$ cat config.mk
export PLATFORM = asap7
export DESIGN_NAME = prbs_lfsr_core
export DESIGN_NICKNAME = d
export VERILOG_FILES = /design/src/rtl/prbs_pkg.sv /design/src/rtl/prbs_lfsr_core.sv
export SDC_FILE = /design/constraint.sdc
export NUM_CORES = 1
export LEC_CHECK = 0
export ABC_AREA = 0
export BUFFER_PORTS_ARGS = -buffer_cell BUFx4_ASAP7_75t_R
export CAP_MARGIN = 20
export CORE_AREA = 3 3 7.1 7.3
export CORNER = TC
export DETAILED_ROUTE_END_ITERATION = 8
export DIE_AREA = 0 0 10.1 10.3
export PLACE_DENSITY = 0.62
export SLEW_MARGIN = 20
export SYNTH_ARGS = -nofsm -noshare
export SYNTH_HDL_FRONTEND = slang
export SYNTH_SLANG_ARGS = --single-unit
$ cat constraint.sdc
# times in ps, capacitances in fF
create_clock -name clk -period 260 [get_ports clk]
set_input_delay 39 -clock clk [delete_from_list [all_inputs] [get_ports clk]]
set_output_delay 39 -clock clk [all_outputs]
set_load 10 [all_outputs]
$ cat src/rtl/prbs_pkg.sv
// Shared PRBS definitions: checker state encoding, default polynomial and the
// feedback function used by both the generator and checker LFSR cores.
package prbs_pkg;

  typedef enum logic {
    SEED  = 1'b0,
    CHECK = 1'b1
  } prbs_state_e;

  localparam int          MAX_W      = 32;
  localparam int          DEF_WIDTH  = 10;
  localparam logic [31:0] DEF_TAPS   = 32'h0000_0240;

  // XOR-reduced feedback of the tapped state bits (Fibonacci form).
  function automatic logic lfsr_fb(input logic [MAX_W-1:0] state,
                                   input logic [MAX_W-1:0] taps);
    return ^(state & taps);
  endfunction

endpackage

$ cat src/rtl/prbs_lfsr_core.sv
// Fibonacci LFSR core: shifts in either an external bit (seeding) or its own
// feedback (free-running), and exposes the feedback as the next-bit prediction.
module prbs_lfsr_core
  import prbs_pkg::*;
#(
  parameter int               WIDTH = DEF_WIDTH,
  parameter logic [WIDTH-1:0] TAPS  = WIDTH'(DEF_TAPS)
) (
  input  logic             clk,
  input  logic             rst_n,
  input  logic             load_bit,
  input  logic             use_ext,
  input  logic             advance,
  output logic [WIDTH-1:0] state,
  output logic             pred
);

  logic ins;

  assign pred = lfsr_fb(MAX_W'(state), MAX_W'(TAPS));
  assign ins  = use_ext ? load_bit : pred;

  always_ff @(posedge clk) begin
    if (!rst_n) begin
      state <= '0;
    end else if (advance) begin
      state <= {state[WIDTH-2:0], ins};
    end
  end

endmodule

==> out/qor.csv, run 1 <==
metric,value,unit
outcome,"finished, final reports clean",
grt_max_degree,22,
first_pass_iters,2,
post-route-drc-count,0,
dp_cells,90,
grt_pass1_wl,209,um
initial_utilization,37.2,%
slew_headroom,84.8,%
cts_root_buffer,BUFx2,
ys_types,10,
synth_area,6.09,sq um
worst_pin_slew,48.5,ps
routedWlPerCell,1.38,um
core_area,16.4,sq um
dieArea,104,sq um
die_h,10.3,um
path_clk_slew,20,ps
m3_length,48,um
slew_violations,0,
finalHoldViolCount,0,
tns,0,ps
fin_nets,70,
power.density,13600,nW/um^2
cts_tree,done,
ctsLongestPathBuffers,2,
yosysTopAreaCell,DFFHQNx1,
clock_skew,2.22,ps
cts.sinks,10,
crit_path_start_kind,flop,
grt_pass1_vias,423,
largest_reg_flops,10,
arrival,178,ps
hold_slack,49.2,ps
worstPathRequired,221,ps
area_growth,40.7,%
finalWeightedCongestion,0.482,
ys_ff_latch,10,
cts_buffers,3,
finalSetupViolations,0,
final_area,8.57,sq um
numPortBuffers,15,
yosysWarnings,1,
hpwl,102,um
syn-instance-count,48,
grt_setup_unrepaired,no,
p_leak,7.32,nW
reg_top3,state: 10 flops,
syn_nets,53,
antenna_cells,0,
cts-resized-gates,0,
clk_latency,40,ps
synth_top_area_share,47.8,%
cts-htree-levels,1,
drtIter0Drc,38,
synth_area_per_cell,0.127,sq um
row_count,15,
end_kind,primary output,
grt_usage,1.67,%
synth_area_leaders,"DFFHQNx1 (48%), OA211x2 (17%), NAND2x1 (13%)",
critPathMaxFanout,3,
regMostFlops,state,
hold_class,input pin to flop,
pin_count,16,
avgViaCountPerCell,4.60,
fp.dieW,10.1,um
vias,432,
drive_above_1_share,46.9,%
max_clock_freq,4610,MHz
wl_m2,38,um
placed_cell_area,8.24,sq um
synth_seq_area_share,47.8,%
period_share,83.4,%
grt-ovfl-total,0,
period_minus_slack,217,ps
path_class,flop to primary output,
m4RoutedLength,27,um
cap_violations,0,
wl,130,um
ant_nets,0,
ir_drop,2.41,mV
holdBufCountCts,0,
cts_setup_buffers,0,
fin_cells,94,
metal layers:
layer  up-vias  share of wire (%)  track usage, %
M1         184                  -               -
M3          23                 37            2.16
M5           2                 12            1.29
M7           -                  0               0
M4          14                 21            2.40
M2         209                 29            2.78
M6           0                  0               0
cell usage after synthesis:
cell type  number
NAND2x1         9
INVx1          12
AND3x1          1
OR3x2           1
AND4x1          2
BUFx4f          1
OA211x2         9
XOR2x2          1
DFFHQNx1       10
BUFx2           2
final timing paths:
| check | start | endpoint | slack [ps] | cells after the start |
|---|---|---|---|---|
| worst max-delay path | state[6] | pred | 43 | 2 |
| worst min register to register | state[2] | state[2] | 81 | 2 |
| worst min-delay path | rst_n | state[7] | 49 | 2 |
| worst max register to register | state[6] | state[0] | 102 | 3 |
cell usage in the layout, fill, tap and decap left out:
cell,synthesis,final
BUFx2,2,3
BUFx4,0,15
AND4x1,2,2
OR3x2,1,1
DFFHQNx1,10,10
BUFx4f,1,1
OA211x2,9,9
AND3x1,1,1
INVx1,12,12
NAND2x1,9,9
XOR2x2,1,1
worst max-delay path, cell delays in order (launching register included):
cell and delay, ps:
DFFHQNx1 62, XOR2x2 40, BUFx4 34
cells by family (layout without fill, tap and decap cells):
kind of cell / Yosys count / count (layout) / share of synthesized area [%]
buffers and inverters: 15 / 31 / 12.9
AND/OR/NAND/NOR: 13 / 13 / 19.4
flip-flops: 10 / 10 / 47.8
AO/OA/AOI/OAI: 9 / 9 / 17.2
XOR/XNOR: 1 / 1 / 2.63
power breakdown:
part,switching (mW),internal (mW)
logic,0.0196,0.0116
clock network,0.0161,0.0188
registers,0.00207,0.0487
per-stage QoR:
step	utilization, %	setup slack, ps	power, mW
2_1_floorplan	-	79.0	0.0756
3_3_place_gp	50.2	89.5	0.0841
3_5_place_dp	50.2	88.9	0.0841
4_1_cts	52.3	41.5	0.118
5_1_grt	52.3	36.4	0.120
6_report	52.3	43.1	0.117
final cells by class:
type / count / area, sq um
Clock buffer: 4 / 0.335
Timing Repair Buffer: 15 / 1.53
Sequential cell: 10 / 2.92
Inverter: 12 / 0.525
Fill cell: 104 / 7.83
Tap cell: 30 / 0.875
Multi-Input combinational cell: 23 / 2.39
No activity file was read; power rests on OpenSTA's default activity.
==> run 2: changes to the inputs <==
Settings changed: PLACE_DENSITY 0.62 to 0.64.
Clock period 260 ps to 180 ps, I/O delays scaled along.
==> run 2 against run 1 <==
The flow now finishes with violations (negative setup slack). Register-to-register slack got worse by 76 ps. Core utilization rose by 5.0 points. Wire length rose by 10%. Flip-flop and latch count did not move. Power rose by 39%. Clock power rose by 5.7%. Critical endpoint unchanged.
==> out/qor.csv, run 2 (same netlist as run 1, synthesis figures left out) <==
metric,value,unit,change
clock_skew,1.94,ps,-0.274 ps
m3_length,54,um,+13%
fin_nets,79,,+13%
grt_usage,1.73,%,+0.059 points
crit_buf_inv,1,,unchanged
clk_latency,38,ps,about the same
first_pass_iters,2,,unchanged
area_growth,54.1,%,
p_leak,8.86,nW,+21%
slew_violations,0,,unchanged
critPathMaxFanout,2,,-1
drive_above_1_share,54.2,%,+7.3 points
cap_violations,0,,unchanged
core_area,16.4,sq um,unchanged
most-common-layout-cells,"INVx1 (11), BUFx4 (10), DFFHQNx1 (10)",,
dieArea,104,sq um,unchanged
period_minus_slack,188,ps,
crit_chain,"XOR2x2, BUFx6f",,
cts-htree-levels,1,,unchanged
hpwl,105,um,+2.9%
fp.dieW,10.1,um,unchanged
worst_pin_slew,49.7,ps,+1.23 ps
total_power,0.163,mW,+39%
grt-ovfl-total,0,,unchanged
power.density,17300,nW/um^2,+27%
reg_top3,state: 10 flops,,
pin_count,16,,unchanged
finalHoldViolCount,0,,unchanged
drtIter0Drc,15,,-61%
slew_headroom,84.5,%,-0.39 points
numPortBuffers,15,,unchanged
fin_ws,-7.66,ps,-50.8 ps
grt_pass1_wl,208,um,-0.48%
arrival,161,ps,-17 ps
holdBufCountCts,0,,unchanged
initial_utilization,37.2,%,unchanged
path_clk_slew,17,ps,-3 ps
routedWlPerCell,1.40,um,+1.4%
grt_pass1_vias,418,,-1.2%
cts_tree,done,,
grt_setup_unrepaired,yes,,
m4RoutedLength,28,um,+3.7%
grt_max_degree,22,,unchanged
path_class,flop to primary output,,
regMostFlops,state,,
violations,negative setup slack,,
outcome,"finished, violations left",,
period_share,104,%,
row_count,15,,unchanged
die_h,10.3,um,unchanged
end_kind,primary output,,
cts.sinks,10,,unchanged
final_common_cell,INVx1,,
postLayoutCoreUtil,57.2,%,+5.0 points
antenna_cells,0,,unchanged
max_clock_freq,5330,MHz,
ir_drop,3.87,mV,+61%
post-route-drc-count,0,,unchanged
area.sequential,2.92,sq um,unchanged
ctsLongestPathBuffers,2,,unchanged
cts_root_buffer,BUFx2,,
vias,471,,+9.0%
fill_cells,103,,-0.96%
finalWeightedCongestion,0.486,,+0.79%
largest_reg_flops,10,,unchanged
wl_m2,45,um,+18%
cp_slowest_cell,DFFHQNx1,,
worstPathRequired,153,ps,-68 ps
finalSetupViolations,2,,+2
cpPeakStageDelay,57,ps,-6 ps
cts_buffers,3,,unchanged
multi_input_area,2.39,sq um,unchanged
ant_nets,0,,unchanged
crit_family,flip-flops,,
wl,143,um,+10%
avgViaCountPerCell,4.62,,+0.48%
hold_class,input pin to flop,,
crit_path_start_kind,flop,,
run 2: timing repair:
action,CTS,global route
setup buffers,1,8
setup endpoints to repair,2,11
pin swaps,1,0
gates resized for setup,5,3
run 2: power breakdown:
part	internal [mW]	total [mW]	switching (mW)
clock	0.0171	0.0369	0.0198
combinational	0.0221	0.0528	0.0306
sequential	0.0706	0.0732	0.00258
total	0.110	0.163	0.0530
run 2: per-layer routing:
| layer | vias to the layer above | share of wire [%] | global-route usage [%] |
|---|---|---|---|
| M7 | - | 0 | 0 |
| M6 | 0 | 0 | 0 |
| M5 | 0 | 9.8 | 1.44 |
| M4 | 12 | 20 | 2.28 |
| M3 | 29 | 38 | 2.47 |
| M2 | 229 | 31 | 2.68 |
| M1 | 201 | - | - |
run 2: worst reg2reg max path, stage delays in order (launching register included):
cell and delay [ps]:
DFFHQNx1 57, XOR2x2 41, AND4x1 31, OR3x2 17
run 2: cell type report:
type / count / area share (%)
Timing Repair Buffer: 24 / 26.1
Sequential cell: 10 / 31.1
Inverter: 12 / 5.75
Tap cell: 30 / 9.32
Clock buffer: 3 / 2.33
Multi-Input combinational cell: 23 / 25.5
run 2: path summary, 6_finish.rpt:
kind,startpoint,to,slack (ps),cells past startpoint
worst max register to register,state[6],state[0],26,3
worst min register to register,state[1],state[1],81,2
worst min-delay path,rst_n,state[7],40,2
worst max-delay path,state[6],pred,-8,2
run 2: per-stage QoR:
stage / std cells / setup slack (ps) / cell area, sq um / TNS [ps] / hold slack, ps
after floorplan: 48 / -0.978 / 6.09 / -0.978 / 60.3
after global placement: 90 / 21.5 / 8.24 / 0 / 81.2
after detailed placement: 90 / 19.1 / 8.24 / 0 / 81.0
after CTS: 94 / -8.22 / 8.65 / -9.08 / 39.2
after global routing: 102 / -11.1 / 9.39 / -15.9 / 39.1
final: 102 / -7.66 / 9.39 / -8.01 / 39.7
==> run 3: changes to the inputs <==
--- a/constraint.sdc
+++ b/constraint.sdc
@@ -4,2 +4,2 @@
 set_output_delay 27 -clock clk [all_outputs]
-set_load 10 [all_outputs]
+set_load 5 [all_outputs]
==> run 3 against run 2 <==
The flow still finishes with violations (negative setup slack). Non-clock buffer count down 7. Critical path depth stayed put. Via count down 0.64%. Highest routed layer unchanged.
==> out/qor.csv, run 3 (same netlist as run 1, synthesis figures left out) <==
metric,value,unit,change
wl,133,um,-7.0%
worstSetupStartpoint,state[9],,
most-common-layout-cells,"BUFx4 (13), INVx1 (11), DFFHQNx1 (10)",,
crit_chain,"XOR2x2, BUFx6f",,
cts.sinks,10,,unchanged
slew_headroom,85.0,%,+0.59 points
finalWeightedCongestion,0.486,,-0.12%
first_pass_iters,1,,-1
vias,468,,-0.64%
crit_family,flip-flops,,
end_kind,primary output,,
path_clk_slew,21,ps,+3 ps
post-route-drc-count,0,,unchanged
reg_top3,state: 10 flops,,
cpPeakStageDelay,57,ps,about the same
period_share,103,%,-1.3 points
grt_pass1_vias,409,,-2.2%
arrival,158,ps,-2 ps
final_area,8.85,sq um,-5.7%
cp_slowest_cell,DFFHQNx1,,
pin_count,16,,unchanged
hold_class,input pin to flop,,
violations,negative setup slack,,
postLayoutCoreUtil,54.0,%,-3.3 points
grt_usage,1.62,%,-0.11 points
slew_violations,0,,unchanged
hpwl,102,um,-2.6%
final_common_cell,BUFx4,,
grt_setup_unrepaired,yes,,
cts-htree-levels,1,,unchanged
multi_input_area,2.39,sq um,unchanged
cts_tree,done,,
tns,-5.35,ps,+2.66 ps
fin_ws,-5.35,ps,+2.31 ps
grt_pass1_wl,200,um,-3.8%
area_growth,45.2,%,
p_leak,7.87,nW,-11%
grt_max_degree,22,,unchanged
routedWlPerCell,1.39,um,-1.2%
cts_buffers,3,,unchanged
drtIter0Drc,0,,-15
crit_path_start_kind,flop,,
fill_cells,96,,-6.8%
r2r_slack,26,ps,about the same
power.density,18200,nW/um^2,+5.0%
period_minus_slack,185,ps,-2.31 ps
fp.dieW,10.1,um,unchanged
path_class,flop to primary output,,
outcome,"finished, violations left",,
ant_nets,0,,unchanged
finalSetupViolations,1,,-1
clk_latency,40,ps,about the same
finalHoldViolCount,0,,unchanged
ctsLongestPathBuffers,2,,unchanged
fin_nets,72,,-8.9%
dieArea,104,sq um,unchanged
ir_drop,4.95,mV,+28%
row_count,15,,unchanged
antenna_cells,0,,unchanged
total_power,0.161,mW,-1.0%
largest_reg_flops,10,,unchanged
numPortBuffers,15,,unchanged
die_h,10.3,um,unchanged
avgViaCountPerCell,4.88,,+5.6%
cts_root_buffer,BUFx2,,
r2r_start,state[9],,
cap_violations,0,,unchanged
worst_pin_slew,47.8,ps,-1.89 ps
core_area,16.4,sq um,unchanged
clock_skew,2.99,ps,+1.05 ps
critPathMaxFanout,2,,unchanged
placed_cell_area,8.24,sq um,unchanged
hp-start,rst_n,,
max_clock_freq,5400,MHz,+1.2%
worstPathRequired,153,ps,about the same
area.sequential,2.92,sq um,unchanged
crit_buf_inv,1,,unchanged
grt-ovfl-total,0,,unchanged
drive_above_1_share,50.0,%,-4.2 points
initial_utilization,37.2,%,unchanged
regMostFlops,state,,
==> run 3: cell count changes in the layout (fill, tap and decap cells not counted), sizes merged <==
cell and delta:
BUF -6
==> run 3: area by class of cell <==
class | instances | area share [%]
Multi-Input combinational cell | 23 | 27.0
Timing Repair Buffer | 17 | 20.3
Inverter | 12 | 6.10
Clock buffer | 4 | 3.79
Sequential cell | 10 | 32.9
Tap cell | 30 | 9.88
==> run 3: where the power goes <==
| group | total, mW | switching (mW) | internal [mW] |
|---|---|---|---|
| clock network | 0.0501 | 0.0229 | 0.0271 |
| logic | 0.0379 | 0.0194 | 0.0185 |
| registers | 0.0732 | 0.00285 | 0.0704 |
| total | 0.161 | 0.0452 | 0.116 |
==> run 3: path summary, 6_finish.rpt <==
kind,cells after the start,to
max,2,pred
min,2,state[1]
max reg2reg,3,state[0]
min reg2reg,2,state[6]
==> run 3: routing by layer <==
metal / up-vias / part of all wire (%) / routed length [um] / GRT usage [%]
M2: 240 / 31 / 41 / 2.51
M1: 188 / - / - / -
M3: 26 / 36 / 48 / 2.21
M7: - / 0 / 0 / 0
M4: 14 / 20 / 26 / 2.24
M6: 0 / 0 / 0 / 0
M5: 0 / 12 / 16 / 1.37
==> run 3: repair_timing <==
action,CTS,global route
pin swaps,1,1
hold buffers,0,0
resized for setup,5,0
setup buffers,2,0
endpoints found under the setup margin,2,2
==> run 3: worst register-to-register path: stages, from the launching register on <==
cell and delay (ps):
DFFHQNx1 57, XOR2x2 41, AND4x1 31, OR3x2 17
==> run 3: metrics by stage <==
stage / instances / setup WS [ps] / hold WS (ps)
floorplan: 48 / 11.9 / 60.3
global placement: 90 / 23.8 / 81.1
global route: 96 / -10.3 / 36.0
CTS: 96 / -6.81 / 36.9
detailed placement: 90 / 21.7 / 81.1
finish: 96 / -5.35 / 37.3
